<file path="src/rtl/if_prefetch_stage.sv">
// Instruction fetch with split addr/data handshake, pending-PC tracking
// and a PC+instruction prefetch FIFO feeding the ID stage.
module if_prefetch_stage #(
    parameter logic [31:0] RESET_PC        = 32'hbfc00000,
    parameter int          FIFO_DEPTH      = 4,
    parameter int          MAX_OUTSTANDING = 2
) (
    input  logic        clock,
    input  logic        reset_n,
    input  logic        id_allow_in,
    input  logic        branch_taken,
    input  logic [31:0] branch_target,
    output logic        if_to_id_valid,
    output logic [31:0] if_to_id_pc,
    output logic [31:0] if_to_id_instruction,
    output logic        inst_req,
    output logic [31:0] inst_addr,
    input  logic        inst_addr_ok,
    input  logic        inst_data_ok,
    input  logic [31:0] inst_rdata
);

    localparam int AW = $clog2(FIFO_DEPTH);
    localparam int CW = AW + 1;
    localparam int OW = $clog2(MAX_OUTSTANDING) + 1;
    localparam int PW = (MAX_OUTSTANDING > 1) ? $clog2(MAX_OUTSTANDING) : 1;

    logic [31:0]   fetch_pc_q, fetch_pc_d;
    logic [OW-1:0] out_cnt_q, out_cnt_d;
    logic [OW-1:0] discard_q, discard_d;

    logic [31:0]   pend_pc_q [MAX_OUTSTANDING];
    logic [31:0]   pend_pc_d [MAX_OUTSTANDING];
    logic [PW-1:0] pend_wr_q, pend_wr_d;
    logic [PW-1:0] pend_rd_q, pend_rd_d;

    logic [31:0]   fifo_pc_q [FIFO_DEPTH];
    logic [31:0]   fifo_pc_d [FIFO_DEPTH];
    logic [31:0]   fifo_ins_q [FIFO_DEPTH];
    logic [31:0]   fifo_ins_d [FIFO_DEPTH];
    logic [AW-1:0] fifo_wr_q, fifo_wr_d;
    logic [AW-1:0] fifo_rd_q, fifo_rd_d;
    logic [CW-1:0] fifo_cnt_q, fifo_cnt_d;

    logic [31:0]   credit_used;
    logic          data_vld;
    logic          issue;
    logic          push;
    logic          pop;

    function automatic logic [PW-1:0] pend_inc(input logic [PW-1:0] p);
        if (p == PW'(MAX_OUTSTANDING - 1)) return '0;
        return p + PW'(1);
    endfunction

    // Words still owed to discard already hold no FIFO credit.
    assign credit_used = 32'(fifo_cnt_q) + 32'(out_cnt_q) - 32'(discard_q);

    assign data_vld = inst_data_ok && (out_cnt_q != '0);

    assign inst_req = reset_n && !branch_taken
                   && (32'(out_cnt_q) < MAX_OUTSTANDING)
                   && (credit_used < FIFO_DEPTH);

    assign issue = inst_req && inst_addr_ok;
    assign push  = data_vld && (discard_q == '0);
    assign pop   = if_to_id_valid && id_allow_in;

    assign inst_addr            = fetch_pc_q;
    assign if_to_id_valid       = (fifo_cnt_q != '0);
    assign if_to_id_pc          = fifo_pc_q[fifo_rd_q];
    assign if_to_id_instruction = fifo_ins_q[fifo_rd_q];

    always_comb begin
        fetch_pc_d = fetch_pc_q;
        out_cnt_d  = out_cnt_q + OW'(issue) - OW'(data_vld);
        discard_d  = discard_q;
        pend_pc_d  = pend_pc_q;
        pend_wr_d  = pend_wr_q;
        pend_rd_d  = pend_rd_q;
        fifo_pc_d  = fifo_pc_q;
        fifo_ins_d = fifo_ins_q;
        fifo_wr_d  = fifo_wr_q;
        fifo_rd_d  = fifo_rd_q;
        fifo_cnt_d = fifo_cnt_q + CW'(push) - CW'(pop);

        if (issue) begin
            fetch_pc_d           = fetch_pc_q + 32'd4;
            pend_pc_d[pend_wr_q] = fetch_pc_q;
            pend_wr_d            = pend_inc(pend_wr_q);
        end

        if (data_vld) begin
            pend_rd_d = pend_inc(pend_rd_q);
            if (discard_q != '0) discard_d = discard_q - OW'(1);
        end

        if (push) begin
            fifo_pc_d[fifo_wr_q]  = pend_pc_q[pend_rd_q];
            fifo_ins_d[fifo_wr_q] = inst_rdata;
            fifo_wr_d             = fifo_wr_q + AW'(1);
        end

        if (pop) fifo_rd_d = fifo_rd_q + AW'(1);

        // Pending PCs stay queued so later returns still pair up in order.
        if (branch_taken) begin
            fetch_pc_d = branch_target;
            discard_d  = out_cnt_q - OW'(data_vld);
            fifo_wr_d  = '0;
            fifo_rd_d  = '0;
            fifo_cnt_d = '0;
        end
    end

    always_ff @(posedge clock) begin
        if (!reset_n) begin
            fetch_pc_q <= RESET_PC;
            out_cnt_q  <= '0;
            discard_q  <= '0;
            pend_wr_q  <= '0;
            pend_rd_q  <= '0;
            fifo_wr_q  <= '0;
            fifo_rd_q  <= '0;
            fifo_cnt_q <= '0;
        end else begin
            fetch_pc_q <= fetch_pc_d;
            out_cnt_q  <= out_cnt_d;
            discard_q  <= discard_d;
            pend_wr_q  <= pend_wr_d;
            pend_rd_q  <= pend_rd_d;
            fifo_wr_q  <= fifo_wr_d;
            fifo_rd_q  <= fifo_rd_d;
            fifo_cnt_q <= fifo_cnt_d;
        end
    end

    always_ff @(posedge clock) begin
        pend_pc_q  <= pend_pc_d;
        fifo_pc_q  <= fifo_pc_d;
        fifo_ins_q <= fifo_ins_d;
    end

    always_ff @(posedge clock) begin
        if (reset_n) begin
            assert (!(inst_data_ok && (out_cnt_q == '0)))
            else $warning("stray inst_data_ok with nothing outstanding, ignored");
        end
    end

endmodule
</file>
<file path="config.mk">
export PLATFORM = asap7
export DESIGN_NAME = if_prefetch_stage
export DESIGN_NICKNAME = d
export VERILOG_FILES = /design/src/rtl/if_prefetch_stage.sv
export SDC_FILE = /design/constraint.sdc
export NUM_CORES = 1
export LEC_CHECK = 0
export CORE_UTILIZATION = 40
export CORNER = WC
export DETAILED_ROUTE_END_ITERATION = 6
export DONT_BUFFER_PORTS = 1
export PLACE_DENSITY_LB_ADDON = 0.2
export SLEW_MARGIN = 20
export SYNTH_ARGS = -nofsm -noshare
export SYNTH_HDL_FRONTEND = slang
export SYNTH_SLANG_ARGS = --single-unit
</file>
<file path="constraint.sdc">
# times in ps, capacitances in fF
create_clock -name clock -period 790 [get_ports clock]
set_input_delay 79 -clock clock [delete_from_list [all_inputs] [get_ports clock]]
set_output_delay 79 -clock clock [all_outputs]
set_load 1 [all_outputs]
</file>
==> reports/metrics.yaml, run 1 <==
outcome:
  status: "completed"
placement:
  dp.cells: 1981
  place_congestion: 0.5305
  port_buffers: 0
  hpwl_um: 3142
  place_ws_ps: 132.8
  placed_area_um2: 241.6
clocking:
  cts_buffers: 23
  cts_tree: "built"
  postCtsSetupBuffers: 0
  cts_sinks: 365
  clk_pin_slew_ps: 24
  h-tree-depth: 1
  cts.path.max_buffers: 3
  root_buffer: "BUFx8"
  clkLatencyLatePin_ps: 138
timing:
  rsz0062_at_grt: "no"
  period_needed_ps: 692.2
  worst_slack_ps: 97.80
  tightest_slew_ps: 236.5
  finalCritPeriodShare: 0.8762
  whs_ps: 6.981
  fmax_mhz: 1445
  setup-tns-final_ps: 0
  finClkSkew_ps: 15.68
  slew_headroom: 0.2609
  setup_violations: 0
  hold_viol_final: 0
  maxSlewViolCount: 0
synthesis:
  synthFlopType: "DFFHQNx1"
  syn_area_per_cell_um2: 0.1271
  synthDistinctLibCells: 35
  synthesis.nets: 1999
  yosysWarningCount: 1
  ys_seq_area_frac: 0.4347
  netlist_instances: 1927
  synth_top_cell_by_area: "DFFHQNx1"
  synth_area_leaders: "DFFHQNx1, AO21x1, NOR2x1"
  synth-seq-cells: 365
  syn_area_um2: 244.9
  synth_top_cell_area_share: 0.4347
  synthArstFlopShare: 0
worst_setup_path:
  crit_fanout: 23
  worstPathArrival_ps: 801
  worst_ep_required_time_ps: 899
  end_kind: "flop"
  worst_setup_path_start_kind: "flop"
  critPathKind: "reg -> reg"
final_layout:
  finalNonFillerCells: 2194
  fin_nets: 2067
  fill_cells: 2947
  antenna_cells: 0
  ff_latch_area_um2: 106.5
  multi_input_area_um2: 120.8
  stdcell_area_um2: 264.8
  post-route-util: 0.4367
  layout-drive-gt1-share: 0.2719
  area_growth_pct: 8.128
floorplan:
  ios: 168
  initial_core_util: 0.4039
  die-area_um2: 715.1
  die_width_um: 26.74
  coreArea_um2: 606.3
  fp.dieH_um: 26.74
  rows: 91
power_and_ir_drop:
  cellLeakagePower_nw: 3346
  power_density_nw_per_um2: 4950
  power_mw: 1.311
  peakVddDrop_uv: 1602
routing:
  dr_wl_m3_um: 2330
  wl_m2_um: 2193
  drc_errors: 0
  initialDrtViolationCount: 335
  routed_via_density: 7.410
  vias: 16258
  wire_per_inst_um: 2.323
  firstDrtPassIters: 4
  dr_wl_m4_um: 465
  routed_wl_um: 5097
  ant_nets: 0
grt:
  grt_pass1_vias: 14814
  grt_pass1_wl_um: 7905
  track_usage: 0.08443
  grt_max_degree: 81
  grt-ovfl-total: 0
worst_hold_path:
  min_path_type: "in -> reg"
run:
  max_cap_viol_count: 0
-- power by group --
group          internal (mW)  switching, mW
clock                  0.201          0.158
combinational          0.169          0.137
sequential             0.581         0.0613
-- sequential cells by signal, indices dropped and copies added, names as in the netlist, 2 cells and up --
name / flops
fifo_cnt_q: 3
fifo_wr_q: 2
fifo_ins_q: 128
inst_addr: 32
fifo_pc_q: 128
out_cnt_q: 2
discard_q: 2
pend_pc_q: 64
fifo_rd_q: 2
-- path summary, 6_finish.rpt --
path         depth (start not counted)              start  slack (ps)            end
min                                  3  branch_target[22]           7  inst_addr[22]
max                                  8       out_cnt_q[1]          98  inst_addr[25]
max reg2reg                          8       out_cnt_q[1]          98  inst_addr[25]
min reg2reg                          1      pend_pc_q[35]          79  pend_pc_q[35]
-- cells in the final DEF, fill, tap and decap left out, types with 5 or more instances in the layout --
master,n
DFFHQNx1,361
AO21x1,342
NOR2x1,271
BUFx2,175
INVx1,144
NAND2x1,111
OA21x2,81
OA211x2,76
OR2x2,74
OAI21x1,70
AND2x2,53
OR3x1,50
AOI21x1,35
AND3x1,29
BUFx16f,20
XNOR2x2,11
AO221x1,10
AO32x1,10
BUFx5,9
AND4x1,7
BUFx10,7
BUFx3,7
OR4x1,6
BUFx6f,5
-- critical path, cell delays in order (launching register included) --
cell,delay [ps]
DFFHQNx1,113
FAx1,136
AOI21x1,64
AO221x1,64
AND3x1,99
BUFx6f,65
AO211x2,52
AO221x1,36
BUFx2,28
-- kinds of logic (layout without fill, tap and decap cells) --
kind of cell,count (synthesis),count (layout),synth area share
fa+ha+maj,2,2,0.001667
xor+xnor,11,11,0.007205
compound gates,637,637,0.2624
simple gates,614,614,0.2219
flops,365,365,0.4347
buf+inv,298,383,0.07216
-- area by class of cell --
type / count / area share
multi-input combinational: 1264 / 0.4561
sequential: 365 / 0.4024
inverter: 146 / 0.02439
tap: 182 / 0.02004
timing repair buffer: 195 / 0.05793
clock buffer: 37 / 0.03596
clock inverter: 5 / 0.003194
-- routing by layer --
metal  part of all wire  up-vias  track usage
M1                    -     6533            -
M2                 0.43     8904       0.2094
M3                 0.46      708       0.1642
M4                0.091      111      0.02602
M5                0.021        2      0.01239
M6                    0        0            0
M7                    0        -            0
-- Yosys cell counts, drive strengths merged (50+ instances only) --
library cell / n
OR2: 75
OA211: 76
NAND2: 111
AND2: 53
BUF: 152
INV: 146
NOR2: 271
OAI21: 70
OA21: 81
OR3: 50
AO21: 342
DFFHQN: 365
-- what timing repair did --
item                                   4_1_cts  5_1_grt
endpoints found under the hold margin      168       37
resized for setup                            0        0
hold buffers                               146       22
No activity file was read; power rests on OpenSTA's default activity.
==> inputs of run 2 (changes only) <==
Settings changed: ABC_AREA set to 1.
==> reports/metrics.yaml, run 2 <==
outcome:
  status: "completed"
placement:
  hpwl_um: 3166  # +0.77%
  port_buffers: 0  # unchanged
  place_congestion: 0.5485  # +3.4%
worst_setup_path:
  critPathTopFamily: "buffers and inverters"
  worst_ep_required_time_ps: 900  # about the same
  critPathKind: "reg -> reg"
  worstPathArrival_ps: 804  # +3 ps
  slowest_stage: "BUFx3"
  slowest_delay_ps: 105  # -31 ps
  path_cells: "INVx1, FAx1, INVx1, OAI21x1, NAND3x1, AOI21x1, NAND2x2, INVx5, BUFx3, AOI22x1, BUFx2, AOI21x1, BUFx2"
  end_kind: "flop"
  crit_fanout: 41  # +78%
  worst_setup_path_start_kind: "flop"
  crit_buf_inv: 6  # +4
clocking:
  clk_pin_slew_ps: 22  # -2 ps
  cts_buffers: 22  # -4.3%
  cts-hold-fix-buffers: 144  # -1.4%
  cts_tree: "built"
  root_buffer: "BUFx8"
  ctsResizeCount: 0  # unchanged
  h-tree-depth: 1  # unchanged
  postCtsSetupBuffers: 0  # unchanged
  clkLatencyLatePin_ps: 132  # -6 ps
  cts_sinks: 365  # unchanged
  cts.path.max_buffers: 3  # unchanged
floorplan:
  initial_core_util: 0.4047  # +0.0007983
  die-area_um2: 717.9  # +0.38%
  die_width_um: 26.79  # +0.19%
  coreArea_um2: 607.7  # +0.22%
  ios: 168  # unchanged
  fp.dieH_um: 26.79  # +0.19%
  rows: 91  # unchanged
routing:
  drc_errors: 0  # unchanged
  initialDrtViolationCount: 311  # -7.2%
  wire_per_inst_um: 2.278  # -2.0%
  routed_wl_um: 4947  # -2.9%
  ant_nets: 0  # unchanged
  routed_via_density: 7.218  # -2.6%
  vias: 15677  # -3.6%
  firstDrtPassIters: 4  # unchanged
power_and_ir_drop:
  cellLeakagePower_nw: 3199  # -4.4%
  power_density_nw_per_um2: 5648  # +14%
  peakVddDrop_uv: 1685  # +5.2%
synthesis:
  synth_top_cell_area_share: 0.4328  # -0.001804
  synthFlopType: "DFFHQNx1"
  ys_seq_area_frac: 0.4328  # -0.001804
  synthesis.nets: 1993  # -0.30%
  synth.most_common_cell: "AO21x1"
  netlist_instances: 1921  # -0.31%
  syn_area_per_cell_um2: 0.1280  # +0.73%
  syn_area_um2: 245.9  # +0.42%
  synthArstFlopShare: 0  # unchanged
  synth_common_cells: "AO21x1, DFFHQNx1, NOR2x1, NAND2x1, BUFx2"
  synth_top_cell_by_area: "DFFHQNx1"
  synthDistinctLibCells: 31  # -11%
  yosysWarningCount: 1  # unchanged
  synth_area_leaders: "DFFHQNx1, AO21x1, NOR2x1"
  synth-seq-cells: 365  # unchanged
timing:
  fmax_mhz: 1439  # -0.36%
  finalCritPeriodShare: 0.8794  # +0.003174
  setup-tns-final_ps: 0  # unchanged
  hold_viol_final: 0  # unchanged
  setup_violations: 0  # unchanged
  slew_headroom: 0.2776  # +0.01670
  maxSlewViolCount: 0  # unchanged
  tightest_slew_ps: 231.2  # -5.342 ps
  period_needed_ps: 694.7  # +2.508 ps
  finClkSkew_ps: 13.88  # -1.802 ps
  rsz0062_at_grt: "no"
grt:
  grt_pass1_vias: 14811  # -0.020%
  grt_max_degree: 67  # -17%
  track_usage: 0.08059  # -0.003840
  grt-ovfl-total: 0  # unchanged
  grt_pass1_wl_um: 7726  # -2.3%
final_layout:
  layout-drive-gt1-share: 0.1472  # -0.1246
  top_regs: "fifo_ins_q x128, fifo_pc_q x128, pend_pc_q x64"
  antenna_cells: 0  # unchanged
  fin_nets: 2050  # -0.82%
  final_cell_mix: "AO21x1, DFFHQNx1, NOR2x1"
  mostFrequentLayoutCell: "AO21x1"
  post-route-util: 0.4302  # -0.006448
  area_growth_pct: 6.321
worst_hold_path:
  min_path_type: "in -> reg"
run:
  max_cap_viol_count: 0  # unchanged
run 2: routing by layer:
metal	track usage	routed length, um	part of all wire
M5	0.01059	93	0.019
M6	0	0	0
M4	0.02591	386	0.078
M2	0.1991	2209	0.45
M7	0.001233	9	0.0018
M3	0.1569	2249	0.45
run 2: area by class of cell:
class	instances	area, um2
clock inverters	2	0.3937
multi-input cells	1307	121.7
clock buffers	34	8.223
repair buffers	183	14.71
flip-flops and latches	365	106.5
well taps	182	5.307
fillers	3011	346.2
inverters	99	4.593
run 2: through the flow:
stage                     hold WS (ps)  setup WS [ps]  std cells  instance area [um2]  total power [mW]
after floorplan                  82.98          205.9       1921                245.9             1.108
after global placement           81.17          140.7       1987                241.8             1.153
after detailed placement         82.04          146.7       1989                242.1             1.158
after CTS                       0.1165          88.36       2169                261.2             1.489
after global routing           0.05188          60.97       2172                261.4             1.533
final                            6.101          95.29       2172                261.4             1.477
run 2: kinds of logic (layout without fill, tap and decap cells):
group	Yosys count	after routing	synth area share
adder cells (fa/ha/maj)	2	2	0.001660
buffers and inverters	249	318	0.07228
AND/OR/NAND/NOR	533	533	0.1951
XOR/XNOR	19	19	0.01239
AO/OA/AOI/OAI	753	753	0.2857
flip-flops	365	365	0.4328
run 2: worst reg2reg max path, stage by stage, from the launching register on:
cell and delay (ps):
DFFHQNx1 99, INVx1 35, FAx1 93, INVx1 35
OAI21x1 25, NAND3x1 24, AOI21x1 59, NAND2x2 35
INVx5 27, BUFx3 106, AOI22x1 45, BUFx2 41
AOI21x1 17, BUFx2 34
run 2: final timing paths:
kind                                   startpoint             to  slack [ps]  cells past startpoint
worst min-delay path            branch_target[21]  inst_addr[21]           6                      4
worst max-delay path                 discard_q[1]   inst_addr[7]          95                     13
worst max register to register       discard_q[1]   inst_addr[7]          95                     13
worst min register to register      inst_addr[19]  pend_pc_q[51]          81                      1
run 2: report_power, final:
group	internal [mW]	total (mW)	switching, mW	leakage [nW]
clock	0.169	0.317	0.148	177
sequential	0.602	0.668	0.0653	1150
combinational	0.235	0.492	0.255	1870
==> inputs of run 3 (changes only) <==
Settings changed: BUFFER_PORTS_ARGS set to -buffer_cell BUFx2_ASAP7_75t_R, DONT_BUFFER_PORTS 1 to not set, PLACE_DENSITY set to 0.63, PLACE_DENSITY_LB_ADDON 0.2 to not set.
==> reports/metrics.yaml, run 3 (synthesis gave the netlist of run 2 again) <==
outcome:
  status: "completed"
routing:
  routed_via_density: 7.194  # -0.34%
  initialDrtViolationCount: 365  # +17%
  drc_errors: 0  # unchanged
  firstDrtPassIters: 4  # unchanged
  routed_wl_um: 4855  # -1.9%
  wire_per_inst_um: 2.160  # -5.2%
  vias: 16171  # +3.2%
  ant_nets: 0  # unchanged
worst_setup_path:
  critPathKind: "reg -> out"
  crit_fanout: 46  # +12%
  worst_setup_path_start_kind: "flop"
  r2r_slack_ps: 104  # +8 ps
  end_kind: "output port"
  worstPathArrival_ps: 610  # -194 ps
  worst_ep_required_time_ps: 711  # -189 ps
power_and_ir_drop:
  p_seq_frac: 0.433  # -0.020
  cellLeakagePower_nw: 3354  # +4.8%
  power_density_nw_per_um2: 5750  # +1.8%
  p_int_mw: 1.065  # +5.9%
  peakVddDrop_uv: 1922  # +14%
  p_switching_uw: 476.5  # +1.9%
  netSwitchingFraction: 0.3085  # -0.008241
  clkPwrFrac: 0.231  # +0.016
  combPwrFrac: 0.336  # +0.003
timing:
  slew_headroom: 0.1996  # -0.07803
  finClkSkew_ps: 14.79  # +0.9102 ps
  tightest_slew_ps: 256.1  # +24.97 ps
  worst_slack_ps: 101.1  # +5.841 ps
  period_needed_ps: 688.9  # -5.841 ps
  maxSlewViolCount: 0  # unchanged
  hold_viol_final: 0  # unchanged
  finalCritPeriodShare: 0.8720  # -0.007394
  setup-tns-final_ps: 0  # unchanged
  setup_violations: 0  # unchanged
  rsz0062_at_grt: "no"
  fmax_mhz: 1452  # +0.85%
grt:
  track_usage: 0.07859  # -0.001997
  grt-ovfl-total: 0  # unchanged
  grt_pass1_vias: 14995  # +1.2%
  grt_pass1_wl_um: 7629  # -1.3%
  grt_max_degree: 93  # +39%
final_layout:
  final_cell_mix: "AO21x1, DFFHQNx1, NOR2x1"
  mostFrequentLayoutCell: "AO21x1"
  top_regs: "fifo_ins_q x128, fifo_pc_q x128, pend_pc_q x64"
  antenna_cells: 0  # unchanged
  fin_nets: 2122  # +3.5%
  area_growth_pct: 9.226
  layout-drive-gt1-share: 0.1786  # +0.03137
floorplan:
  rows: 91  # unchanged
  coreArea_um2: 607.7  # unchanged
  die-area_um2: 717.9  # unchanged
  die_width_um: 26.79  # unchanged
  initial_core_util: 0.4047  # unchanged
  fp.dieH_um: 26.79  # unchanged
  ios: 168  # unchanged
clocking:
  postCtsSetupBuffers: 0  # unchanged
  clk_pin_slew_ps: 26  # +4 ps
  cts_tree: "built"
  clkLatencyLatePin_ps: 133  # about the same
  cts_sinks: 365  # unchanged
  h-tree-depth: 1  # unchanged
  root_buffer: "BUFx8"
  cts_buffers: 22  # unchanged
  cts.path.max_buffers: 3  # unchanged
worst_hold_path:
  min_path_type: "in -> reg"
run:
  max_cap_viol_count: 0  # unchanged
placement:
  hpwl_um: 3146  # -0.64%
  place_congestion: 0.5466  # -0.35%
  port_buffers: 167  # +167
  place_ws_ps: 111.4  # -35.30 ps
[run 3: changes by cell type in the layout (fill, tap and decap cells not counted), sizes merged]
cell     delta
CKINVDC     -1
INV         +3
BUF        +74
[run 3: metal layers]
metal  wire length [um]  GRT usage
M2                 2138     0.2019
M3                 2217     0.1505
M4                  410    0.02081
M5                   88    0.01031
M6                    0          0
M7                    0          0
[run 3: what timing repair did]
item                                   in CTS  in global routing
gates resized for setup                     0                  0
endpoints found under the hold margin     145                  4
hold buffers                               50                  4
[run 3: power groups by stage]
stage	clock, mW	combinational, mW	sequential, mW
3_5_place_dp	0	0.518	0.684
5_1_grt	0.373	0.552	0.675
6_report	0.356	0.519	0.669
3_3_place_gp	0	0.513	0.684
2_1_floorplan	0	0.441	0.667
4_1_cts	0.361	0.524	0.670
[run 3: per-stage QoR]
stage / power [mW] / instances / instance area (um2) / util / hold slack [ps]
2_1_floorplan: 1.108 / 1921 / 245.9 / - / 82.98
3_3_place_gp: 1.197 / 2150 / 253.4 / 0.4170 / 90.71
3_5_place_dp: 1.202 / 2150 / 253.4 / 0.4170 / 91.36
4_1_cts: 1.555 / 2240 / 267.1 / 0.4396 / 0.7476
5_1_grt: 1.600 / 2248 / 268.6 / 0.4420 / 0.5451
6_report: 1.544 / 2248 / 268.6 / 0.4420 / 4.755
[run 3: worst paths after layout]
path / start / endpoint / depth (start not counted)
max reg2reg: discard_q[1] / pend_pc_q[34] / 12
min: branch_target[14] / inst_addr[14] / 4
min reg2reg: inst_addr[19] / pend_pc_q[51] / 1
max: fifo_rd_q[1] / if_to_id_instruction[7] / 6
[run 3: layout make-up]
| type | instances | area [um2] |
|---|---|---|
| clock inverters | 4 | 0.3208 |
| well taps | 182 | 5.307 |
| flip-flops and latches | 365 | 106.5 |
| inverters | 99 | 4.593 |
| clock buffers | 36 | 9.739 |
| multi-input cells | 1307 | 121.7 |
| fillers | 2882 | 339.1 |
| repair buffers | 255 | 20.41 |
[run 3: worst max-delay path, stage by stage, from the launching register on]
cell	delay [ps]
DFFHQNx3	139
INVx4	81
BUFx5	103
AO21x1	41
AO21x1	27
NAND2x1	19
BUFx2	33
